The PDK used here is ASAP7 with modified .lib files: the timing, capacitance and power values were changed, while the .lef, .gds and wire RC files are unchanged. All results below are for the modified .lib, and differ from what the original PDK gives.

File: src/rtl/sfp_pkg.sv
// Shared constants, FSM encoding and the frame checksum helper for the sensor frame packer.
package sfp_pkg;

  localparam int unsigned FRAME_LEN = 10;
  localparam int unsigned IDX_SEQ   = 2;
  localparam int unsigned IDX_CSUM  = 9;

  localparam logic [7:0] DEF_HDR0 = 8'hAA;
  localparam logic [7:0] DEF_HDR1 = 8'h55;

  typedef enum logic {
    IDLE,
    SEND
  } state_t;

  // Modulo-256 sum of frame bytes seq .. z[7:0].
  function automatic logic [7:0] frame_csum(input logic [7:0]  s,
                                            input logic [15:0] x,
                                            input logic [15:0] y,
                                            input logic [15:0] z);
    return s + x[15:8] + x[7:0] + y[15:8] + y[7:0] + z[15:8] + z[7:0];
  endfunction

endpackage

File: src/rtl/sfp_decimator.sv
// Counts qualifying samples modulo DECIM and flags the one that should start a frame.
module sfp_decimator #(
  parameter int unsigned DECIM = 1
) (
  input  logic clk,
  input  logic rst_n,
  input  logic enable,
  input  logic sample_valid,
  output logic trigger
);

  logic [7:0] cnt_q;
  logic       qualify;
  logic       at_last;

  assign qualify = enable && sample_valid;
  assign at_last = (cnt_q == 8'(DECIM - 1));
  assign trigger = qualify && at_last;

  always_ff @(posedge clk or negedge rst_n) begin
    if (!rst_n) begin
      cnt_q <= '0;
    end else if (qualify) begin
      cnt_q <= at_last ? '0 : cnt_q + 8'd1;
    end
  end

endmodule

File: src/rtl/sensor_frame_packer.sv
// Snapshots x/y/z on a decimated trigger and streams a 10-byte framed packet
// (header, seq, axes, checksum) over a byte-wide valid/ready interface.
module sensor_frame_packer
  import sfp_pkg::*;
#(
  parameter logic [7:0]  HDR0  = DEF_HDR0,
  parameter logic [7:0]  HDR1  = DEF_HDR1,
  parameter int unsigned DECIM = 1
) (
  input  logic        clk,
  input  logic        rst_n,
  input  logic        enable,
  input  logic        sample_valid,
  input  logic [15:0] x_axis,
  input  logic [15:0] y_axis,
  input  logic [15:0] z_axis,
  output logic [7:0]  tx_data,
  output logic        tx_valid,
  input  logic        tx_ready,
  output logic        busy,
  output logic [7:0]  seq,
  output logic [7:0]  drop_cnt
);

  state_t      state_q, state_d;
  logic [3:0]  idx_q, idx_d;
  logic [15:0] x_q, y_q, z_q;
  logic [7:0]  snap_seq_q, csum_q, seq_q, drop_q;
  logic [7:0]  seq_next;
  logic        trigger, xfer, last, capture, drop_inc;

  sfp_decimator #(.DECIM(DECIM)) u_decim (
    .clk          (clk),
    .rst_n        (rst_n),
    .enable       (enable),
    .sample_valid (sample_valid),
    .trigger      (trigger)
  );

  assign xfer     = (state_q == SEND) && tx_ready;
  assign last     = xfer && (idx_q == 4'(IDX_CSUM));
  // A back-to-back frame must carry the already-incremented sequence number.
  assign seq_next = last ? seq_q + 8'd1 : seq_q;

  always_comb begin
    state_d  = state_q;
    idx_d    = idx_q;
    capture  = 1'b0;
    drop_inc = 1'b0;
    case (state_q)
      IDLE: begin
        if (trigger) begin
          capture = 1'b1;
          state_d = SEND;
          idx_d   = '0;
        end
      end
      SEND: begin
        if (xfer) begin
          if (last) begin
            idx_d = '0;
            if (trigger) capture = 1'b1;
            else         state_d = IDLE;
          end else begin
            idx_d = idx_q + 4'd1;
          end
        end
        if (trigger && !last) drop_inc = 1'b1;
      end
      default: state_d = IDLE;
    endcase
  end

  always_comb begin
    tx_data = '0;
    if (state_q == SEND) begin
      case (idx_q)
        4'd0:            tx_data = HDR0;
        4'd1:            tx_data = HDR1;
        4'(IDX_SEQ):     tx_data = snap_seq_q;
        4'd3:            tx_data = x_q[15:8];
        4'd4:            tx_data = x_q[7:0];
        4'd5:            tx_data = y_q[15:8];
        4'd6:            tx_data = y_q[7:0];
        4'd7:            tx_data = z_q[15:8];
        4'd8:            tx_data = z_q[7:0];
        4'(IDX_CSUM):    tx_data = csum_q;
        default:         tx_data = '0;
      endcase
    end
  end

  assign tx_valid = (state_q == SEND);
  assign busy     = (state_q == SEND);
  assign seq      = seq_q;
  assign drop_cnt = drop_q;

  always_ff @(posedge clk or negedge rst_n) begin
    if (!rst_n) begin
      state_q    <= IDLE;
      idx_q      <= '0;
      seq_q      <= '0;
      drop_q     <= '0;
      x_q        <= '0;
      y_q        <= '0;
      z_q        <= '0;
      snap_seq_q <= '0;
      csum_q     <= '0;
    end else begin
      state_q <= state_d;
      idx_q   <= idx_d;
      seq_q   <= seq_next;
      if (drop_inc && drop_q != '1) drop_q <= drop_q + 8'd1;
      if (capture) begin
        x_q        <= x_axis;
        y_q        <= y_axis;
        z_q        <= z_axis;
        snap_seq_q <= seq_next;
        csum_q     <= frame_csum(seq_next, x_axis, y_axis, z_axis);
      end
    end
  end

endmodule

File: config.mk
export PLATFORM = asap7
export DESIGN_NAME = sensor_frame_packer
export DESIGN_NICKNAME = d
export VERILOG_FILES = /design/src/rtl/sfp_pkg.sv /design/src/rtl/sfp_decimator.sv /design/src/rtl/sensor_frame_packer.sv
export SDC_FILE = /design/constraint.sdc
export NUM_CORES = 1
export LEC_CHECK = 0
export CORE_UTILIZATION = 35
export CORNER = TC
export CTS_CLUSTER_DIAMETER = 5
export DETAILED_ROUTE_END_ITERATION = 12
export DONT_BUFFER_PORTS = 1
export SYNTH_ARGS = -nofsm -noshare
export SYNTH_HDL_FRONTEND = slang
export SYNTH_SLANG_ARGS = --single-unit
export TC_NLDM_LIB_FILES = /design/modified/asap7sc7p5t_AO_RVT_TT_nldm_211120.lib /design/modified/asap7sc7p5t_INVBUF_RVT_TT_nldm_220122.lib /design/modified/asap7sc7p5t_OA_RVT_TT_nldm_211120.lib /design/modified/asap7sc7p5t_SIMPLE_RVT_TT_nldm_211120.lib /design/modified/asap7sc7p5t_SEQ_RVT_TT_nldm_220123.lib
File: constraint.sdc
# times in ps, capacitances in fF
create_clock -name clk -period 1080 [get_ports clk]
set_clock_uncertainty 20 [all_clocks]
set_input_delay 54 -clock clk [delete_from_list [all_inputs] [get_ports clk]]
set_output_delay 54 -clock clk [all_outputs]
set_load 0.5 [all_outputs]
File: asap7_excerpts/config.mk
# Excerpt of asap7/config.mk
# The design's config.mk overrides what is set with ?=.
export DONT_USE_CELLS          = *x1p*_ASAP7* *xp*_ASAP7*
export DONT_USE_CELLS          += SDF* ICG*
export MIN_ROUTING_LAYER       ?= M2
export MIN_CLK_ROUTING_LAYER   ?= M4
export MAX_ROUTING_LAYER       ?= M7
File: asap7_excerpts/tech.lef
# Excerpt of asap7/lef/asap7_tech_1x_201209.lef
LAYER M2
  TYPE ROUTING ;
  DIRECTION HORIZONTAL ;
  WIDTH 0.018 ;
  PITCH 0.045 0.036 ;
END M2
LAYER M3
  TYPE ROUTING ;
  DIRECTION VERTICAL ;
  PITCH 0.036 ;
  WIDTH 0.018 ;
END M3
LAYER M4
  TYPE ROUTING ;
  DIRECTION HORIZONTAL ;
  PITCH 0.048 ;
  WIDTH 0.024 ;
END M4
LAYER M5
  TYPE ROUTING ;
  DIRECTION VERTICAL ;
  PITCH 0.048 ;
  WIDTH 0.024 ;
END M5
LAYER M6
  TYPE ROUTING ;
  DIRECTION HORIZONTAL ;
  PITCH 0.064 ;
  WIDTH 0.032 ;
END M6
LAYER M7
  TYPE ROUTING ;
  DIRECTION VERTICAL ;
  PITCH 0.064 ;
  WIDTH 0.032 ;
  TYPE ROUTING ;
  DIRECTION VERTICAL ;
END M7
# Excerpt of asap7/lef/asap7sc7p5t_28_R_1x_220121a.lef
SITE asap7sc7p5t
  CLASS CORE ;
  SIZE 0.054 BY 0.270 ;
END asap7sc7p5t
File: asap7_excerpts/setRC.tcl
# Excerpt of asap7/setRC.tcl
# kohm/um and fF/um, for estimates until the routed wires are extracted.
set_layer_rc -layer M2 -resistance 4.62311E-02 -capacitance 1.84542E-01
set_layer_rc -layer M3 -resistance 3.63251E-02 -capacitance 1.53955E-01
set_layer_rc -layer M4 -resistance 2.03083E-02 -capacitance 1.89434E-01
set_layer_rc -layer M5 -resistance 1.93005E-02 -capacitance 1.71593E-01
set_layer_rc -layer M6 -resistance 1.18619E-02 -capacitance 1.76146E-01
set_layer_rc -layer M7 -resistance 1.25311E-02 -capacitance 1.47030E-01
set_wire_rc -signal -resistance 3.23151E-02 -capacitance 1.73323E-01
set_wire_rc -clock -resistance 5.13971E-02 -capacitance 1.44549E-01
File: asap7_excerpts/modified/cells.lib
/* modified .lib: these are not the original PDK's values */
/* An excerpt, not the whole library; the values are the modified ones that the flow read. It holds,
   for a selection of cell families, the type with the most instances after synthesis of run 1. Some
   cells of the worst setup path after synthesis of run 1 are included. Some of that path's arcs
   have their delay table, with only the index points near the path's slews and loads. Of an arc's
   conditions, only those that set its delay on the path are kept. Further tables are examples, with
   their first few index points only. All files have the units and conditions of the first. Other
   cells, attributes and tables are omitted. */
/* /design/modified/asap7sc7p5t_AO_RVT_TT_nldm_211120.lib (modified) */
library (asap7sc7p5t_AO_RVT_TT_nldm_211120) {
  delay_model : table_lookup;
  capacitive_load_unit (1,ff);
  leakage_power_unit : "1pW";
  time_unit : "1ps";
  voltage_unit : "1V";
  nom_voltage : 0.7;
  lu_table_template (delay_template_7x7_x1) {
    variable_1 : input_net_transition;
    variable_2 : total_output_net_capacitance;
  }
  cell (AO21x1_ASAP7_75t_R) {
    area : 0.08748;
    leakage_power () {
      value : 110.413;
    }
    pin (Y) {
      direction : output;
      function : "(A1 * A2) + (B)";
      max_capacitance : 46.08;
      timing () {
        related_pin : "A1";
        timing_sense : positive_unate;
        timing_type : combinational;
        cell_rise (delay_template_7x7_x1) {
          index_1 ("5, 10, 20");
          index_2 ("0.72, 1.44");
          values ( \
            "25.411, 30.3986", \
            "27.0995, 32.0846", \
            "30.2011, 35.1915" \
          );
        }
      }
    }
    pin (A1) {
      direction : input;
      capacitance : 0.639429;
    }
    pin (A2) {
      direction : input;
      capacitance : 0.655523;
    }
    pin (B) {
      direction : input;
      capacitance : 0.656348;
    }
  }
}
/* /design/modified/asap7sc7p5t_INVBUF_RVT_TT_nldm_220122.lib (modified) */
library (asap7sc7p5t_INVBUF_RVT_TT_nldm_211120) {
  lu_table_template (delay_template_7x7_x1) {
    variable_1 : input_net_transition;
    variable_2 : total_output_net_capacitance;
  }
  cell (BUFx2_ASAP7_75t_R) {
    area : 0.0729;
    leakage_power () {
      value : 103.684;
    }
    pin (Y) {
      direction : output;
      function : "A";
      max_capacitance : 92.16;
    }
    pin (A) {
      direction : input;
      capacitance : 0.646478;
    }
  }
  cell (BUFx3_ASAP7_75t_R) {
    area : 0.08748;
    pin (Y) {
      direction : output;
      function : "A";
      max_capacitance : 92.16;
      timing () {
        related_pin : "A";
        timing_sense : positive_unate;
        timing_type : combinational;
        cell_fall (delay_template_7x7_x1) {
          index_1 ("20, 40");
          index_2 ("1.44, 2.88, 5.76, 11.52");
          values ( \
            "22.0225, 24.2364, 27.9728, 34.4761", \
            "28.2286, 30.5576, 34.4179, 41.1153" \
          );
        }
      }
    }
    pin (A) {
      direction : input;
      capacitance : 0.761804;
    }
  }
  cell (INVx1_ASAP7_75t_R) {
    area : 0.04374;
    leakage_power () {
      value : 35.8112;
    }
    pin (Y) {
      direction : output;
      function : "!A";
      max_capacitance : 46.08;
      timing () {
        related_pin : "A";
        timing_sense : negative_unate;
        timing_type : combinational;
        cell_rise (delay_template_7x7_x1) {
          index_1 ("5, 10");
          index_2 ("0.72, 1.44, 2.88");
          values ( \
            "7.73601, 11.0222, 17.4446", \
            "9.74328, 13.0098, 19.3904" \
          );
        }
      }
    }
    pin (A) {
      direction : input;
      capacitance : 0.564134;
    }
  }
}
/* /design/modified/asap7sc7p5t_OA_RVT_TT_nldm_211120.lib (modified) */
library (asap7sc7p5t_OA_RVT_TT_nldm_211120) {
  lu_table_template (delay_template_7x7_x1) {
    variable_1 : input_net_transition;
    variable_2 : total_output_net_capacitance;
  }
  cell (OA21x2_ASAP7_75t_R) {
    area : 0.10206;
    leakage_power () {
      value : 200.939;
    }
    pin (Y) {
      direction : output;
      function : "(A1 * B) + (A2 * B)";
      max_capacitance : 92.16;
      timing () {
        related_pin : "A2";
        timing_sense : positive_unate;
        timing_type : combinational;
        cell_fall (delay_template_7x7_x1) {
          index_1 ("5, 10, 20");
          index_2 ("1.44, 2.88, 5.76");
          values ( \
            "24.4621, 28.019, 33.9314", \
            "25.8662, 29.4346, 35.3323", \
            "29.1113, 32.6784, 38.5911" \
          );
        }
      }
    }
    pin (A1) {
      direction : input;
      capacitance : 0.488122;
    }
    pin (A2) {
      direction : input;
      capacitance : 0.514704;
    }
    pin (B) {
      direction : input;
      capacitance : 0.503936;
    }
  }
}
/* /design/modified/asap7sc7p5t_SIMPLE_RVT_TT_nldm_211120.lib (modified) */
library (asap7sc7p5t_SIMPLE_RVT_TT_nldm_211120) {
  lu_table_template (delay_template_7x7_x1) {
    variable_1 : input_net_transition;
    variable_2 : total_output_net_capacitance;
  }
  power_lut_template (power_template_7x7_x1) {
    variable_1 : input_transition_time;
    variable_2 : total_output_net_capacitance;
  }
  cell (AND2x2_ASAP7_75t_R) {
    area : 0.08748;
    leakage_power () {
      value : 107.846;
    }
    pin (Y) {
      direction : output;
      function : "(A * B)";
      max_capacitance : 92.16;
      timing () {
        related_pin : "A";
        timing_sense : positive_unate;
        timing_type : combinational;
        cell_fall (delay_template_7x7_x1) {
          index_1 ("20, 40, 80");
          index_2 ("2.88, 5.76, 11.52");
          values ( \
            "36.8056, 43.613, 56.1847", \
            "45.4876, 52.3619, 64.959", \
            "58.627, 65.8391, 78.6002" \
          );
        }
      }
    }
    pin (A) {
      direction : input;
      capacitance : 0.517159;
    }
    pin (B) {
      direction : input;
      capacitance : 0.563165;
    }
  }
  cell (FAx1_ASAP7_75t_R) {
    area : 0.20412;
    leakage_power () {
      value : 252.505;
    }
    pin (CON) {
      direction : output;
      function : "(!A * !B) + (!A * !CI) + (!B * !CI)";
      max_capacitance : 46.08;
      internal_power () {
        related_pin : "CI";
        when : "(!A * B)";
        rise_power (power_template_7x7_x1) {
          index_1 ("5, 10, 20");
          index_2 ("0.72, 1.44");
          values ( \
            "0.132715, 0.133231", \
            "0.131776, 0.13223", \
            "0.128912, 0.130288" \
          );
        }
      }
    }
    pin (SN) {
      direction : output;
      function : "(A * B * !CI) + (A * !B * CI) + (!A * B * CI) + (!A * !B * !CI)";
      max_capacitance : 46.08;
      timing () {
        related_pin : "A";
        timing_sense : positive_unate;
        timing_type : combinational;
        when : "(B * !CI)";
        cell_fall (delay_template_7x7_x1) {
          index_1 ("20, 40");
          index_2 ("2.88, 5.76, 11.52");
          values ( \
            "97.8297, 161.371, 288.414", \
            "104.13, 167.72, 294.442" \
          );
        }
      }
    }
    pin (A) {
      direction : input;
      capacitance : 2.15581;
    }
    pin (B) {
      direction : input;
      capacitance : 2.35612;
    }
    pin (CI) {
      direction : input;
      capacitance : 1.76346;
    }
  }
  cell (NAND2x1_ASAP7_75t_R) {
    area : 0.08748;
    leakage_power () {
      value : 110.395;
    }
    pin (Y) {
      direction : output;
      function : "(!A) + (!B)";
      max_capacitance : 46.08;
    }
    pin (A) {
      direction : input;
      capacitance : 1.16842;
    }
    pin (B) {
      direction : input;
      capacitance : 1.16859;
    }
  }
  cell (NAND2x2_ASAP7_75t_R) {
    area : 0.1458;
    pin (Y) {
      direction : output;
      function : "(!A) + (!B)";
      max_capacitance : 92.16;
      timing () {
        related_pin : "A";
        timing_sense : negative_unate;
        timing_type : combinational;
        cell_fall (delay_template_7x7_x1) {
          index_1 ("40, 80");
          index_2 ("2.88, 5.76");
          values ( \
            "19.0949, 25.3279", \
            "23.9538, 31.9282" \
          );
        }
      }
    }
    pin (A) {
      direction : input;
      capacitance : 2.26802;
    }
    pin (B) {
      direction : input;
      capacitance : 2.40663;
    }
  }
  cell (NOR2x1_ASAP7_75t_R) {
    area : 0.08748;
    leakage_power () {
      value : 92.731;
    }
    pin (Y) {
      direction : output;
      function : "(!A * !B)";
      max_capacitance : 46.08;
      timing () {
        related_pin : "A";
        timing_sense : negative_unate;
        timing_type : combinational;
        cell_rise (delay_template_7x7_x1) {
          index_1 ("5, 10, 20");
          index_2 ("0.72, 1.44");
          values ( \
            "12.06, 15.7057", \
            "14.0138, 17.6883", \
            "17.1159, 21.2047" \
          );
        }
      }
      internal_power () {
        related_pin : "B";
        rise_power (power_template_7x7_x1) {
          index_1 ("5, 10, 20");
          index_2 ("0.72, 1.44");
          values ( \
            "0.164218, 0.167437", \
            "0.159012, 0.163964", \
            "0.155437, 0.158076" \
          );
        }
      }
    }
    pin (A) {
      direction : input;
      capacitance : 0.851156;
    }
    pin (B) {
      direction : input;
      capacitance : 0.864603;
    }
  }
  cell (OR3x1_ASAP7_75t_R) {
    area : 0.08748;
    leakage_power () {
      value : 97.7986;
    }
    pin (Y) {
      direction : output;
      function : "(A) + (B) + (C)";
      max_capacitance : 46.08;
    }
    pin (A) {
      direction : input;
      capacitance : 0.532358;
    }
    pin (B) {
      direction : input;
      capacitance : 0.497756;
    }
    pin (C) {
      direction : input;
      capacitance : 0.498013;
    }
  }
  cell (OR4x2_ASAP7_75t_R) {
    area : 0.11664;
    pin (Y) {
      direction : output;
      function : "(A) + (B) + (C) + (D)";
      max_capacitance : 92.16;
      timing () {
        related_pin : "C";
        timing_sense : positive_unate;
        timing_type : combinational;
        cell_fall (delay_template_7x7_x1) {
          index_1 ("10, 20");
          index_2 ("2.88, 5.76");
          values ( \
            "87.4697, 100.264", \
            "90.9075, 103.746" \
          );
        }
      }
    }
    pin (A) {
      direction : input;
      capacitance : 0.534827;
    }
    pin (B) {
      direction : input;
      capacitance : 0.496419;
    }
    pin (C) {
      direction : input;
      capacitance : 0.493492;
    }
    pin (D) {
      direction : input;
      capacitance : 0.509164;
    }
  }
  cell (TIEHIx1_ASAP7_75t_R) {
    area : 0.04374;
    leakage_power () {
      value : 0.920675;
    }
    pin (H) {
      direction : output;
      function : "1";
    }
  }
  cell (XNOR2x2_ASAP7_75t_R) {
    area : 0.16038;
    leakage_power () {
      value : 170.307;
    }
    pin (Y) {
      direction : output;
      function : "(A * B) + (!A * !B)";
      max_capacitance : 92.16;
      timing () {
        related_pin : "B";
        timing_sense : negative_unate;
        timing_type : combinational;
        when : "!A";
        cell_fall (delay_template_7x7_x1) {
          index_1 ("5, 10, 20");
          index_2 ("1.44, 2.88");
          values ( \
            "33.4469, 37.0281", \
            "34.9008, 38.4489", \
            "37.4734, 41.0453" \
          );
        }
      }
    }
    pin (A) {
      direction : input;
      capacitance : 0.982382;
    }
    pin (B) {
      direction : input;
      capacitance : 0.949751;
    }
  }
}
/* /design/modified/asap7sc7p5t_SEQ_RVT_TT_nldm_220123.lib (modified) */
library (asap7sc7p5t_SEQ_RVT_TT_nldm_220123) {
  lu_table_template (delay_template_7x7) {
    variable_1 : input_net_transition;
    variable_2 : total_output_net_capacitance;
  }
  power_lut_template (passive_power_template_7x1) {
    variable_1 : input_transition_time;
  }
  cell (DFFASRHQNx1_ASAP7_75t_R) {
    area : 0.37908;
    leakage_power () {
      value : 340.495;
    }
    pin (QN) {
      direction : output;
      function : "IQN";
      max_capacitance : 46.08;
      timing () {
        related_pin : "CLK";
        timing_sense : non_unate;
        timing_type : rising_edge;
        cell_rise (delay_template_7x7) {
          index_1 ("5, 10, 20");
          index_2 ("2.88, 5.76, 11.52");
          values ( \
            "71.5018, 87.0196, 113.726", \
            "73.4034, 88.9222, 115.629", \
            "77.1033, 92.6167, 119.346" \
          );
        }
      }
    }
    pin (CLK) {
      direction : input;
      capacitance : 0.393464;
      internal_power () {
        when : "(!D * !RESETN * !SETN * !QN)";
        rise_power (passive_power_template_7x1) {
          index_1 ("5, 10, 20");
          values ( \
            "0.307066, 0.303724, 0.298112" \
          );
        }
      }
    }
    pin (D) {
      direction : input;
      capacitance : 0.477427;
    }
    pin (RESETN) {
      direction : input;
      capacitance : 0.628821;
    }
    pin (SETN) {
      direction : input;
      capacitance : 0.917532;
    }
    ff (IQN,IQNN) {
      clear : "!SETN";
      clocked_on : "CLK";
      next_state : "!D";
      preset : "!RESETN";
    }
  }
}
The following results are with the modified .lib, not the original.
After elaboration in Yosys (flattened, before gate mapping)
Cells that the tools add are included.
{"block": "word_totals", "regBits": 93}
{"block": "op_classes", "eq_ne": 12, "n_addsub": 10, "reduce_logical": 10, "mux": 17, "bitwise": 1}
{"cell": "$pmux 8 s10", "count": 1}
{"cell": "$add 8x8->8", "count": 6}
{"cell": "$add 8x1->8 const B", "count": 3}
{"cell": "$mux 8", "count": 3}
{"cell": "$eq 4x3->1 const B", "count": 4}
{"cell": "$mux 4", "count": 3}
{"cell": "$eq 4x2->1 const B", "count": 2}
{"cell": "$eq 4x4->1 const B", "count": 2}
{"cell": "$logic_not 8->1", "count": 1}
{"cell": "$ne 8x8->1 const B", "count": 1}
{"cell": "$pmux 4 s2", "count": 1}
{"cell": "$mux 1", "count": 7}
{"cell": "$logic_and 1x1->1", "count": 6}
{"cell": "$add 4x1->4 const B", "count": 1}
{"cell": "$eq 4x1->1 const B", "count": 1}
{"cell": "$logic_not 4->1", "count": 1}
{"cell": "$pmux 1 s2", "count": 2}
{"cell": "$ne 2x1->1 const B", "count": 1}
{"cell": "$ne 2x2->1 const B", "count": 1}
{"cell": "$reduce_and 2->1", "count": 1}
{"cell": "$logic_not 1->1", "count": 1}
{"cell": "$not 1->1", "count": 1}

Depth between registers and ports, before layout
Gate-level depths: netlist of run 1.
{"block": "logic_depth", "depth_word": 9, "mapped_depth": 17, "ltp_nobuf": 16}

Hierarchy
From an unflattened synthesis of run 1, not the netlist that was laid out.
{"block": "hier_totals", "cells_unflattened": 527, "hier_area_um2": 80.234}
{"module": "sensor_frame_packer", "seq_area_each_um2": 32.222, "area_per_inst_um2": 74.708, "cells_each": 498, "n_inst": 1}
{"module": "sfp_decimator", "seq_area_each_um2": 3.033, "area_per_inst_um2": 5.526, "cells_each": 29, "n_inst": 1}

Worst setup path after synthesis of run 1
OpenSTA, ideal clock, no wires.
{"block": "synth_path", "path_type": "register to register", "startpoint": "register idx_q[1]", "endpoint": "register csum_q[7]", "setup_ps": 9.3, "synth_period_minus_slack_ps": 806.9, "setup_slack_ps": 273.1, "arrival_time_ps": 777.6, "stages_incl_launch_ff": 15, "cell_sequence": "DFFASRHQNx1 NAND2x2 OR3x1 BUFx3 OR4x2 OR3x1 AND2x2 FAx1 MAJx2 MAJx2 MAJx2 MAJx2 XNOR2x2 XNOR2x2 OA21x2"}
{"block": "synth_between", "elab_chain_len": 9}
{"item": "start: declaration", "line_no": "sensor_frame_packer.sv:26", "text": "logic [3:0] idx_q, idx_d;"}
{"item": "start signal: assignment", "line_no": "sensor_frame_packer.sv:111", "text": "idx_q <= idx_d;"}
{"item": "$eq 4x4->1", "line_no": "sensor_frame_packer.sv:41", "text": "assign last = xfer && (idx_q == 4'(IDX_CSUM));"}
{"item": "$logic_and 1x1->1", "line_no": "sensor_frame_packer.sv:41"}
{"item": "$mux 8", "line_no": "sensor_frame_packer.sv:43", "text": "assign seq_next = last ? seq_q + 8'd1 : seq_q;"}
{"item": "net seq_next[3]", "line_no": "sensor_frame_packer.sv:29", "text": "logic [7:0] seq_next;"}
{"item": "$add 8x8->8 (6 in a row)", "line_no": "sfp_pkg.sv:21", "text": "return s + x[15:8] + x[7:0] + y[15:8] + y[7:0] + z[15:8] + z[7:0];"}
{"item": "end signal: assignment", "line_no": "sensor_frame_packer.sv:119", "text": "csum_q <= frame_csum(seq_next, x_axis, y_axis, z_axis);"}
{"item": "end: declaration", "line_no": "sensor_frame_packer.sv:28", "text": "logic [7:0] snap_seq_q, csum_q, seq_q, drop_q;"}
The timed path passes the listed nets, and every way through them passes these cells.
A chain may end at the register's enable or synchronous reset.

Worst setup path after layout of run 1
{"block": "layout_path", "startpoint": "register state_q (netlist: busy)", "endpoint": "register csum_q[7]"}
{"block": "layout_between", "elab_chain_len": 9}
{"item": "start: declaration", "line_no": "sensor_frame_packer.sv:25", "text": "state_t state_q, state_d;"}
{"item": "start signal: assignment", "line_no": "sensor_frame_packer.sv:110", "text": "state_q <= state_d;"}
{"item": "$logic_and 1x1->1", "line_no": "sensor_frame_packer.sv:40", "text": "assign xfer = (state_q == SEND) && tx_ready;"}
{"item": "$logic_and 1x1->1", "line_no": "sensor_frame_packer.sv:41"}
{"item": "$mux 8", "line_no": "sensor_frame_packer.sv:43"}
{"item": "net seq_next[3]", "line_no": "sensor_frame_packer.sv:29"}
{"item": "$add 8x8->8 (6 in a row)", "line_no": "sfp_pkg.sv:21"}
The timed path passes the listed nets, and every way through them passes these cells.

The excerpt's cells in the synthesized netlist of run 1
{"cell": "DFFASRHQNx1", "count": 93, "area_um2": 35.254}
{"cell": "INVx1", "count": 72, "area_um2": 3.149}
{"cell": "NOR2x1", "count": 59, "area_um2": 5.161}
{"cell": "AO21x1", "count": 57, "area_um2": 4.986}
{"cell": "FAx1", "count": 32, "area_um2": 6.532}
{"cell": "XNOR2x2", "count": 31, "area_um2": 4.972}
{"cell": "NAND2x1", "count": 30, "area_um2": 2.624}
{"cell": "OA21x2", "count": 25, "area_um2": 2.552}
{"cell": "OR3x1", "count": 23, "area_um2": 2.012}
{"cell": "BUFx2", "count": 17, "area_um2": 1.239}
{"cell": "AND2x2", "count": 15, "area_um2": 1.312}
{"cell": "BUFx3", "count": 4, "area_um2": 0.350}
{"cell": "OR4x2", "count": 2, "area_um2": 0.233}
{"cell": "NAND2x2", "count": 1, "area_um2": 0.146}
{"cell": "TIEHIx1", "count": 1, "area_um2": 0.044}
{"cell": "other types (18)", "count": 89, "area_um2": 11.168}
{"cell": "all cells", "count": 551, "area_um2": 81.735}

Worst setup path after synthesis of run 1, arc by arc
OpenSTA, ideal clock, no wires.
{"block": "synth_launch", "path_type": "register to register", "launch_clock_arrival_ps": 0.0}
{"cell": "DFFASRHQNx1", "arc": "CLK->QN", "edges": "rise->rise", "input_transition_ps": 0.0, "fanout": 7, "output_load_fF": 5.56, "arc_delay_ps": 84.1, "out_arrival_ps": 84.1}
{"cell": "NAND2x2", "arc": "A->Y", "edges": "rise->fall", "input_transition_ps": 67.8, "fanout": 6, "output_load_fF": 3.48, "arc_delay_ps": 24.0, "out_arrival_ps": 108.1}
{"cell": "OR3x1", "arc": "C->Y", "edges": "fall->fall", "input_transition_ps": 26.1, "fanout": 1, "output_load_fF": 0.76, "arc_delay_ps": 56.2, "out_arrival_ps": 164.3}
{"cell": "BUFx3", "arc": "A->Y", "edges": "fall->fall", "input_transition_ps": 22.3, "fanout": 8, "output_load_fF": 4.94, "arc_delay_ps": 27.6, "out_arrival_ps": 191.9}
{"cell": "OR4x2", "arc": "C->Y", "edges": "fall->fall", "input_transition_ps": 15.9, "fanout": 6, "output_load_fF": 4.18, "arc_delay_ps": 95.3, "out_arrival_ps": 287.2}
{"cell": "OR3x1", "arc": "C->Y", "edges": "fall->fall", "input_transition_ps": 47.3, "fanout": 2, "output_load_fF": 1.35, "arc_delay_ps": 67.5, "out_arrival_ps": 354.7}
{"cell": "AND2x2", "arc": "A->Y", "edges": "fall->fall", "input_transition_ps": 29.3, "fanout": 3, "output_load_fF": 3.12, "arc_delay_ps": 41.4, "out_arrival_ps": 396.1}
{"cell": "FAx1", "arc": "A->SN", "edges": "fall->fall", "input_transition_ps": 20.3, "fanout": 5, "output_load_fF": 4.29, "arc_delay_ps": 129.1, "out_arrival_ps": 525.1}
{"cell": "MAJx2", "arc": "A->Y", "edges": "fall->fall", "input_transition_ps": 103.6, "fanout": 1, "output_load_fF": 1.13, "arc_delay_ps": 58.0, "out_arrival_ps": 583.1}
{"cell": "MAJx2", "arc": "C->Y", "edges": "fall->fall", "input_transition_ps": 17.1, "fanout": 2, "output_load_fF": 2.11, "arc_delay_ps": 38.3, "out_arrival_ps": 621.4}
{"cell": "MAJx2", "arc": "C->Y", "edges": "fall->fall", "input_transition_ps": 19.2, "fanout": 1, "output_load_fF": 1.13, "arc_delay_ps": 36.1, "out_arrival_ps": 657.5}
{"cell": "MAJx2", "arc": "C->Y", "edges": "fall->fall", "input_transition_ps": 16.7, "fanout": 1, "output_load_fF": 0.98, "arc_delay_ps": 34.8, "out_arrival_ps": 692.4}
{"cell": "XNOR2x2", "arc": "A->Y", "edges": "fall->rise", "input_transition_ps": 13.4, "fanout": 1, "output_load_fF": 0.95, "arc_delay_ps": 29.4, "out_arrival_ps": 721.8}
{"cell": "XNOR2x2", "arc": "B->Y", "edges": "rise->fall", "input_transition_ps": 10.3, "fanout": 1, "output_load_fF": 0.51, "arc_delay_ps": 32.7, "out_arrival_ps": 754.5}
{"cell": "OA21x2", "arc": "A2->Y", "edges": "fall->fall", "input_transition_ps": 8.7, "fanout": 1, "output_load_fF": 0.47, "arc_delay_ps": 23.1, "out_arrival_ps": 777.6}
{"block": "synth_path_end", "arrival_time_ps": 777.6, "t_required_ps": 1050.7, "setup_slack_ps": 273.1}

The following results are with the modified .lib, not the original.
==> key figures, run 1 <==
Pwr
  • Leak: between 70 and 80 nW
  • Pwr/cell area: between 3000 and 4000 mW/mm2
  • Max rail drop VDD: around 0.0011 V

Drt
  • ANT nets after route: 0
  • WL per Instance: 2.18 um
  • Post-route DRC: 0
  • Total iterations of the first detailed-routing run: 4
  • Vias: roughly 5,700
  • Via-per-instance ratio: 6.66
  • Final wirelength: 1870 um
  • Initial drt markers: 133

Worst setup path
  • CP Max Fanout: 10
  • CP max stage cell: FAx1
  • FF-to-FF path depth: 13
  • Critical-path cell list: INVx2 -> NAND2x1 -> OR4x2 -> OR3x1 -> AND2x2 -> FAx1 -> MAJx2 -> MAJx2 -> MAJx2 -> MAJx2 -> XNOR2x2 -> XNOR2x2 -> OA21x2
  • Arrival @ worst endpoint: between 900 and 1000 ps
  • R2R Path End: csum_q[7]
  • Worst setup EP type: flop
  • WP data required: ~1100 ps
  • Largest stage delay, worst path: 136 ps
  • R2r setup slk: ~200 ps
  • Top cell by count, worst path: MAJx2
  • Critical path startpoint category: flop
  • Critical R2R Launch: busy
  • Crit Path Class: reg -> reg

Placement
  • Placer Congestion: 0.563
  • Worst slack, placed: roughly 200 ps
  • Placed cell count: about 740
  • DP HPWL: between 1000 and 1500 um
  • IO Port Bufs: 0
  • Placed Instance Area: 87.6 um2

Hold path
  • HP Class: in -> reg
  • Hold wc startpoint: enable
  • Hold Crit Endpoint: u_decim.cnt_q[0]
  • Worst Hold Depth: 3

Layout
  • Antenna Cells: 0
  • Share of layout cells above drive strength 1: roughly a third
  • Post-route cell area: 97.2 um2
  • Layout Nets: 826
  • Fin cells: approximately 860
  • Most common library cell in the layout ignoring fill and taps: BUFx2
  • Area growth syn-to-layout: 19.0%
  • Most frequent cells in the layout: BUFx2, DFFASRHQNx1, TIEHIx1, INVx1, NOR2x1

STA
  • Worst relative slew slack: approximately a third
  • Fmax: around 1.1 GHz
  • PnR worst setup slack: 199 ps
  • Fin crit period: between 800 and 900 ps
  • Tightest Pin Transition: 212 ps
  • Fin. Hold Viols: 0
  • Final setup vio count: 0
  • Final Cycle Share: between 80% and 90%
  • Final slew viol count: 0
  • RSZ-0062 raised after global routing: no
  • Total negative setup slack: 0 ps

Floorplan
  • Die Area: approximately 300 um2
  • I/O pin total: 79
  • Die Wd: 17.3 um
  • Std cell rows: 56
  • Core area: 230 um2
  • Initial Util: about 35%
  • Height of the die: 17.3 um

Global route
  • First-pass GRT wire length: 2910 um
  • All-layer global routing usage: slightly below 8%
  • Vias in the first global route: roughly 5,500
  • Pin count of the biggest net entering global routing: 83
  • Total congestion overflow: 0

Yosys
  • Yosys reg bits: just over 90
  • YS warnings: 1
  • Synth cell types: 33
  • Largest area contributor in the netlist: DFFASRHQNx1
  • Register area share after synthesis: a little over two fifths
  • Post-synth top area share: 43.1%
  • Asr flop ratio synth: between 90% and 100%
  • Ys flop type: DFFASRHQNx1
  • Post-Synthesis Cells: 551
  • Synth area leaders: DFFASRHQNx1, FAx1, NOR2x1
  • Avg Cell Area, Syn: 0.148 um2
  • Synthesized cell area: around 82 um2

Clock network
  • H-tree depth: 3
  • CTS Sinks: 93
  • # hold bufs at CTS: 105
  • TritonCTS clock tree: built
  • Clk root buf: BUFx4
  • Worst-skew pair later-pin latency: 71 ps
  • Clk buf depth: 2
  • Clock buffer count from CTS: 9
  • Post-CTS Setup Inserts: 0
  • CTS clk-pin slew, worst paths: roughly 30 ps

Run status
  • Run status: finished clean

Run
  • Max-Cap Viols: 0
==> cell usage after synthesis, types with 9 or more instances <==
cell,n
OR3x1,23
OA21x2,25
XOR2x2,9
XNOR2x2,31
NAND2x1,30
NOR2x1,59
INVx1,72
DFFASRHQNx1,93
AND2x2,15
BUFx2,17
OAI21x1,9
OA22x2,15
AO21x1,57
FAx1,32
==> power by group <==
group / switching [mW] / leakage, nW / internal (mW) / total [mW]
registers: 0.00834 / 21.6 / 0.113 / 0.121
clock network: 0.0334 / 1.61 / 0.0242 / 0.0577
logic: 0.0657 / 52.7 / 0.0621 / 0.128
total: 0.108 / 75.9 / 0.199 / 0.307
==> through the flow <==
step,hold WS [ps],total power [mW],utilization (%)
2_1_floorplan,10.7,0.232,-
3_3_place_gp,14.8,0.243,38.0
3_5_place_dp,14.3,0.244,38.0
4_1_cts,1.30,0.308,42.2
5_1_grt,1.33,0.318,42.2
6_report,4.53,0.307,42.2
==> cells by family (layout without fill, tap and decap cells) <==
kind of cell,after synthesis,in the layout,share of synthesized area [%]
other,1,93,0.0535
buffers and inverters,95,198,6.05
XOR/XNOR,40,40,7.85
AND/OR/NAND/NOR,161,161,17.9
flip-flops,93,93,43.1
AO/OA/AOI/OAI,125,125,16.4
adder cells (fa/ha/maj),36,36,8.63
==> cell type report <==
type / instances / area [um2]
Clock buffer: 12 / 1.47
Clock inverter: 4 / 0.277
Fill cell: 1161 / 133
Inverter: 73 / 3.21
Multi-Input combinational cell: 362 / 41.5
Sequential cell: 93 / 35.3
Tap cell: 112 / 3.27
Tie cell: 93 / 4.07
Timing Repair Buffer: 109 / 8.19
==> worst max-delay path: cells and delay by family, from the launching register on <==
kind	cells	cell delay, ps
AO/OA/AOI/OAI	1	20
XOR/XNOR	2	54
adder cells (fa/ha/maj)	5	318
buffers and inverters	1	50
flip-flops	1	122
AND/OR/NAND/NOR	4	273
==> per-layer routing <==
layer  track usage (%)  up-vias  wire [um]
M1                   -     2022          -
M2                17.9     3278        697
M3                15.5      366        926
M4                2.97       49        198
M5                1.48        0         45
M6                   0        0          0
M7                   0        -          0
==> worst max path at each step <==
stage	from	end	slack, ps	cells after the start
CTS	busy	csum_q[7]	200	13
finish	busy	csum_q[7]	199	13
floorplan	idx_q[1]	csum_q[7]	273	14
global route	busy	csum_q[7]	168	13
global placement	busy	csum_q[7]	220	13
detailed placement	busy	csum_q[7]	204	13
==> flip-flops by register name, summed over array words and instances (netlist names) <==
name and count:
x_q 16, y_q 16, z_q 16, csum_q 8, drop_cnt 8, seq 8
snap_seq_q 8, u_decim.cnt_q 8, idx_q 4, busy 1
No activity file was read; power rests on OpenSTA's default activity.
==> inputs of run 2 (changes only) <==
==> constraint.sdc (replaced) <==
# times in ps, capacitances in fF
create_clock -name clk -period 750 [get_ports clk]
set_clock_uncertainty 20 [all_clocks]
set_input_delay 37.5 -clock clk [delete_from_list [all_inputs] [get_ports clk]]
set_output_delay 37.5 -clock clk [all_outputs]
set_load 0.5 [all_outputs]
The following results are with the modified .lib, not the original.
==> run 2 against run 1 <==
Non-clock buffer count increased by 68. Largest power group unchanged. Via count increased by 6.6%. Core utilization increased by 2.3 points. Combinational power increased by 63%.
==> key figures, run 2 (same netlist as run 1, synthesis figures left out) <==
Run status
  • Run status: finished clean (unchanged)

Drt
  • Final wirelength: 1970 um (was 1870 um)
  • Post-route DRC: 0 (unchanged)
  • WL per Instance: 2.13 um (was 2.18 um)
  • Via-per-instance ratio: 6.59 (was 6.66)
  • Initial drt markers: 145 (was 133)
  • Vias: 6,093 (was 5,715)
  • ANT nets after route: 0 (unchanged)
  • Total iterations of the first detailed-routing run: 4 (unchanged)

Floorplan
  • Die Wd: 17.3 um (unchanged)
  • Std cell rows: 56 (unchanged)
  • Height of the die: 17.3 um (unchanged)
  • Die Area: 299 um2 (unchanged)
  • Initial Util: 35.5% (unchanged)
  • I/O pin total: 79 (unchanged)
  • Core area: 230 um2 (unchanged)

Worst setup path
  • R2r setup slk: 14 ps (was 199 ps)
  • Critical R2R Launch: idx_q[1] (was busy)
  • CP Max Fanout: 4 (was 10)
  • WP data required: 776 ps (was 1109 ps)
  • Crit Path Class: reg -> reg (unchanged)
  • Top cell family by delay on the critical path: simple AND/OR/NAND/NOR gates (was adder cells)
  • Critical-path cell list: NAND2x2 -> OR3x1 -> OR4x2 -> OR3x1 -> AND2x4 -> FAx1 -> MAJx2 -> MAJx2 -> MAJx2 -> MAJx2 -> XNOR2x2 -> XNOR2x2 -> OA21x2 (was INVx2 -> NAND2x1 -> OR4x2 -> OR3x1 -> AND2x2 -> FAx1 -> MAJx2 -> MAJx2 -> MAJx2 -> MAJx2 -> XNOR2x2 -> XNOR2x2 -> OA21x2)
  • CP max stage cell: FAx1 (unchanged)
  • FF-to-FF path depth: 13 (unchanged)
  • WP buf/inv: 0 (was 1)
  • Largest stage delay, worst path: 100 ps (was 136 ps)
  • Worst setup EP type: flop (unchanged)
  • Arrival @ worst endpoint: 762 ps (was 910 ps)
  • R2R Path End: csum_q[7] (unchanged)
  • Top cell by count, worst path: MAJx2 (unchanged)
  • Critical path startpoint category: flop (unchanged)
  • WP depth: 13 (unchanged)

STA
  • Tightest Pin Transition: 232 ps (was 212 ps)
  • PnR worst setup slack: 14.1 ps (was 199 ps)
  • Final slew viol count: 0 (unchanged)
  • Total negative setup slack: 0 ps (unchanged)
  • Final Cycle Share: 98.1% (was 81.5%)
  • Worst relative slew slack: 27.4% (was 33.6%)
  • RSZ-0062 raised after global routing: yes (was no)
  • Fin crit period: 736 ps (was 881 ps)
  • Hold_ws: 2.82 ps (was 4.53 ps)
  • Fin. Hold Viols: 0 (unchanged)
  • Fmax: 1.36 GHz (was 1.14 GHz)
  • Final setup vio count: 0 (unchanged)

Layout
  • Layout Nets: 894 (was 826)
  • Multi-input combinational cell area: 41.6 um2 (was 41.5 um2)
  • Most common library cell in the layout ignoring fill and taps: BUFx2 (unchanged)
  • Fin cells: 925 (was 858)
  • Seq. cell area: 35.3 um2 (unchanged)
  • Post-route cell area: 102 um2 (was 97.2 um2)
  • Biggest regs: x_q (16), y_q (16), z_q (16) (unchanged)
  • Antenna Cells: 0 (unchanged)
  • Share of layout cells above drive strength 1: 39.2% (was 33.6%)
  • Most frequent cells in the layout: BUFx2, DFFASRHQNx1, TIEHIx1, INVx1, NOR2x1 (unchanged)
  • Area growth syn-to-layout: 25.3% (was 19.0%)
  • Final core utilization: 44.5% (was 42.2%)
  • Fillcell total: 1,147 (was 1,161)

Placement
  • Placer Congestion: 0.562 (was 0.563)
  • Worst slack, placed: -66.8 ps (was 204 ps)
  • IO Port Bufs: 0 (unchanged)
  • DP HPWL: 1330 um (was 1320 um)
  • Placed cell count: 750 (was 736)
  • Placed Instance Area: 88.9 um2 (was 87.6 um2)

Pwr
  • Pwr/cell area: 4470 mW/mm2 (was 3150 mW/mm2)
  • Total Power: 458 uW (was 307 uW)
  • Leak: 81.0 nW (was 75.9 nW)
  • Max rail drop VDD: 0.00195 V (was 0.00114 V)

Clock network
  • TritonCTS clock tree: built (unchanged)
  • Clock buffer count from CTS: 9 (unchanged)
  • CTS clk-pin slew, worst paths: 27 ps (was 30 ps)
  • CTS Sinks: 93 (unchanged)
  • H-tree depth: 3 (unchanged)
  • Clk root buf: BUFx4 (unchanged)
  • Worst-skew pair later-pin latency: 67 ps (was 71 ps)
  • Clk buf depth: 2 (unchanged)

Global route
  • Pin count of the biggest net entering global routing: 94 (was 83)
  • Vias in the first global route: 5,831 (was 5,488)
  • First-pass GRT wire length: 3100 um (was 2910 um)
  • All-layer global routing usage: 8.13% (was 7.72%)
  • Total congestion overflow: 0 (unchanged)

Run
  • Max-Cap Viols: 0 (unchanged)

Hold path
  • HP Class: in -> async (was in -> reg)
## run 2: cell count changes in the layout (fill, tap and decap cells not counted), moves of 2 or more
cell    change
BUFx6f      +2
BUFx2      +48
BUFx5       +3
BUFx3      +18
## run 2: report_power, final
group | internal [mW] | switching [mW] | leakage (nW)
logic | 0.106 | 0.103 | 58.0
clock network | 0.0318 | 0.0446 | 1.40
registers | 0.163 | 0.0107 | 21.6
total | 0.300 | 0.158 | 81.0
## run 2: how the worst max path moves through the flow
stage	start	endpoint	slack, ps
2_1_floorplan	idx_q[1]	csum_q[7]	-50
3_3_place_gp	x_axis[2]	csum_q[7]	-54
3_5_place_dp	x_axis[2]	csum_q[7]	-67
4_1_cts	idx_q[2]	csum_q[7]	0.5
5_1_grt	idx_q[1]	csum_q[7]	-3
6_report	idx_q[1]	csum_q[7]	14
## run 2: layout make-up
cell class / instances / share of cell area [%]
multi-input cells: 362 / 40.6
flip-flops and latches: 93 / 34.4
repair buffers: 177 / 13.2
tie cells: 93 / 3.97
well taps: 112 / 3.19
inverters: 73 / 3.13
clock buffers: 13 / 1.35
clock inverters: 2 / 0.157
## run 2: worst register-to-register path: cells and delay by family (launching register included)
| kind | cells | stage delay, ps |
|---|---|---|
| simple gates | 5 | 285 |
| fa+ha+maj | 5 | 257 |
| xor+xnor | 2 | 54 |
| flops | 1 | 81 |
| compound gates | 1 | 20 |
## run 2: layer usage
metal	global-route usage, %	wire, um	vias up
M5	1.46	42	0
M3	16.5	976	420
M7	0	0	-
M2	19.3	738	3459
M1	-	-	2157
M6	0	0	0
M4	2.51	209	57
## run 2: timing repair
action / CTS / global route
endpoints found under the setup margin: 1 / 2
setup buffers: 1 / 5
hold buffers: 153 / 1
pin swaps: 1 / 11
hold endpoints to repair: 146 / 1
==> inputs of run 3 (changes only) <==
--- a/config.mk
+++ b/config.mk
@@ -5,11 +5,11 @@
 export SDC_FILE = /design/constraint.sdc
 export NUM_CORES = 1
 export LEC_CHECK = 0
+export BUFFER_PORTS_ARGS = -buffer_cell BUFx3_ASAP7_75t_R
 export CORE_UTILIZATION = 35
 export CORNER = TC
 export CTS_CLUSTER_DIAMETER = 5
 export DETAILED_ROUTE_END_ITERATION = 12
-export DONT_BUFFER_PORTS = 1
 export SYNTH_ARGS = -nofsm -noshare
 export SYNTH_HDL_FRONTEND = slang
 export SYNTH_SLANG_ARGS = --single-unit
The following results are with the modified .lib, not the original.
==> run 3 against run 2 <==
Critical endpoint unchanged. Global-route usage down 0.32 points. Non-clock buffer count is 26 higher. Setup slack better by 4.4 ps. Register-to-register slack improved by 4 ps. Hold slack better by 1.3 ps. Clock-buffer cell count rose by 1. First-iteration DRC count rose by 1.4%. Sequential cell count did not move. Cell count grew 2.9%.
==> key figures, run 3 (same netlist as run 1, synthesis figures left out) <==
Run status
  • Run status: finished clean (unchanged)

STA
  • Final Cycle Share: 97.5% (was 98.1%)
  • Fmax: 1.37 GHz (was 1.36 GHz)
  • Total negative setup slack: 0 ps (unchanged)
  • Tightest Pin Transition: 253 ps (was 232 ps)
  • Fin crit period: 731 ps (was 736 ps)
  • Hold_ws: 4.15 ps (was 2.82 ps)
  • Final setup vio count: 0 (unchanged)
  • Fin. Hold Viols: 0 (unchanged)
  • RSZ-0062 raised after global routing: yes (unchanged)
  • Worst relative slew slack: 21.1% (was 27.4%)
  • Final slew viol count: 0 (unchanged)

Drt
  • M3 wire len: 966 um (was 976 um)
  • Final wirelength: 1870 um (was 1970 um)
  • ANT nets after route: 0 (unchanged)
  • WL per Instance: 1.96 um (was 2.13 um)
  • WL M2: 744 um (was 738 um)
  • M4 WL: 130 um (was 209 um)
  • Post-route DRC: 0 (unchanged)
  • Vias: 5,955 (was 6,093)
  • Max layer used: M5 (unchanged)
  • Via-per-instance ratio: 6.26 (was 6.59)
  • Total iterations of the first detailed-routing run: 4 (unchanged)
  • Initial drt markers: 147 (was 145)

Global route
  • All-layer global routing usage: 7.81% (was 8.13%)
  • Pin count of the biggest net entering global routing: 94 (unchanged)
  • Vias in the first global route: 5,917 (was 5,831)
  • First-pass GRT wire length: 3030 um (was 3100 um)
  • Total congestion overflow: 0 (unchanged)

Floorplan
  • Core area: 230 um2 (unchanged)
  • Height of the die: 17.3 um (unchanged)
  • Die Area: 299 um2 (unchanged)
  • Die Wd: 17.3 um (unchanged)
  • Std cell rows: 56 (unchanged)
  • I/O pin total: 79 (unchanged)
  • Initial Util: 35.5% (unchanged)

Pwr
  • Combinational power share: 44.8% (was 45.5%)
  • Max rail drop VDD: 0.00154 V (was 0.00195 V)
  • Total Power: 481 uW (was 458 uW)
  • Sequential Power Share: 36.0% (was 37.8%)
  • Leak: 83.8 nW (was 81.0 nW)
  • Net switching power: 163 uW (was 158 uW)
  • Clock network power share: 19.2% (was 16.7%)
  • Pwr/cell area: 4560 mW/mm2 (was 4470 mW/mm2)
  • Int Power: 319 uW (was 300 uW)
  • Switching part of the total: 33.8% (was 34.5%)

Placement
  • Placer Congestion: 0.562 (about the same)
  • IO Port Bufs: 78 (was 0)
  • DP HPWL: 1360 um (was 1330 um)

Layout
  • Multi-input combinational cell area: 41.5 um2 (was 41.6 um2)
  • Area growth syn-to-layout: 29.3% (was 25.3%)
  • Fillcell total: 1,164 (was 1,147)
  • Layout Nets: 920 (was 894)
  • Most frequent cells in the layout: BUFx3, BUFx2, DFFASRHQNx1, TIEHIx1, INVx1 (was BUFx2, DFFASRHQNx1, TIEHIx1, INVx1, NOR2x1)
  • Share of layout cells above drive strength 1: 41.1% (was 39.2%)
  • Seq. cell area: 35.3 um2 (unchanged)
  • Final core utilization: 45.9% (was 44.5%)
  • Biggest regs: x_q (16), y_q (16), z_q (16) (unchanged)
  • Most common library cell in the layout ignoring fill and taps: BUFx3 (was BUFx2)
  • Antenna Cells: 0 (unchanged)

Clock network
  • CTS Sinks: 93 (unchanged)
  • Clk root buf: BUFx4 (unchanged)
  • TritonCTS clock tree: built (unchanged)
  • Clock buffer count from CTS: 9 (unchanged)
  • Clk buf depth: 2 (unchanged)
  • CTS clk-pin slew, worst paths: 25 ps (was 27 ps)
  • Worst-skew pair later-pin latency: 68 ps (was 67 ps)
  • Cts repair resizes: 0
  • H-tree depth: 3 (unchanged)

Worst setup path
  • WP data required: 778 ps (was 776 ps)
  • Setup crit start: idx_q[1] (unchanged)
  • Worst setup EP type: flop (unchanged)
  • Arrival @ worst endpoint: 759 ps (was 762 ps)
  • Crit Path Class: reg -> reg (unchanged)
  • Critical path startpoint category: flop (unchanged)
  • Critical R2R Launch: idx_q[1] (unchanged)
  • CP Max Fanout: 4 (unchanged)

Hold path
  • HP Class: in -> reg (was in -> async)
  • Hold wc startpoint: sample_valid

Run
  • Max-Cap Viols: 0 (unchanged)
[run 3: cell count changes in the layout (fill, tap and decap cells not counted), sizes merged]
| cell | delta |
|---|---|
| BUF | +27 |
[run 3: repair_timing]
item / CTS / global route
setup endpoints to repair: 2 / 1
hold buffers: 100 / 0
endpoints found under the hold margin: 92 / 0
setup buffers: 2 / 2
pin swaps: 2 / 13
[run 3: worst paths after layout]
| kind | to | slack (ps) | cells after the start |
|---|---|---|---|
| max | csum_q[7] | 19 | 15 |
| min | u_decim.cnt_q[1] | 4 | 4 |
| max reg2reg | csum_q[7] | 19 | 15 |
| min reg2reg | drop_cnt[7] | 46 | 1 |
| max in group asynchronous | z_q[0] | 647 | 4 |
| min in group asynchronous | x_q[6] | 12 | 4 |
[run 3: cell type report]
class | count | area share (%)
clock inverter | 2 | 0.110
tap | 112 | 3.09
tie | 93 | 3.85
clock buffer | 14 | 1.81
inverter | 73 | 3.04
timing repair buffer | 203 | 15.5
multi-input combinational | 362 | 39.3
sequential | 93 | 33.4
[run 3: through the flow]
stage	cell area, um2	instances	worst slack, ps
global placement	96.0	832	-31.3
global route	106	952	-6.12
detailed placement	96.0	832	-49.1
floorplan	85.8	643	-50.1
CTS	106	950	5.57
finish	106	952	18.5
[run 3: per-layer routing]
| layer | vias up | track usage [%] |
|---|---|---|
| M5 | 0 | 1.25 |
| M3 | 292 | 16.7 |
| M7 | - | 0 |
| M2 | 3410 | 17.9 |
| M4 | 43 | 2.14 |
| M6 | 0 | 0 |
| M1 | 2210 | - |
[run 3: power groups by stage]
stage	sequential, mW	combinational, mW	clock [mW]
floorplan	0.177	0.158	0
global placement	0.178	0.198	0
detailed placement	0.178	0.199	0
CTS	0.173	0.213	0.0940
global route	0.174	0.227	0.0986
finish	0.173	0.216	0.0924
[run 3: critical path, cell delays in order (launching register included)]
cell         delay, ps
DFFASRHQNx1         81
NAND2x2             16
OR3x1               62
OR4x2               94
BUFx3               30
XNOR2x2             34
FAx1                77
INVx1               34
FAx1                41
MAJx2               45
MAJx2               36
MAJx2               33
MAJx2               32
XNOR2x2             27
XNOR2x2             27
OA21x2              20
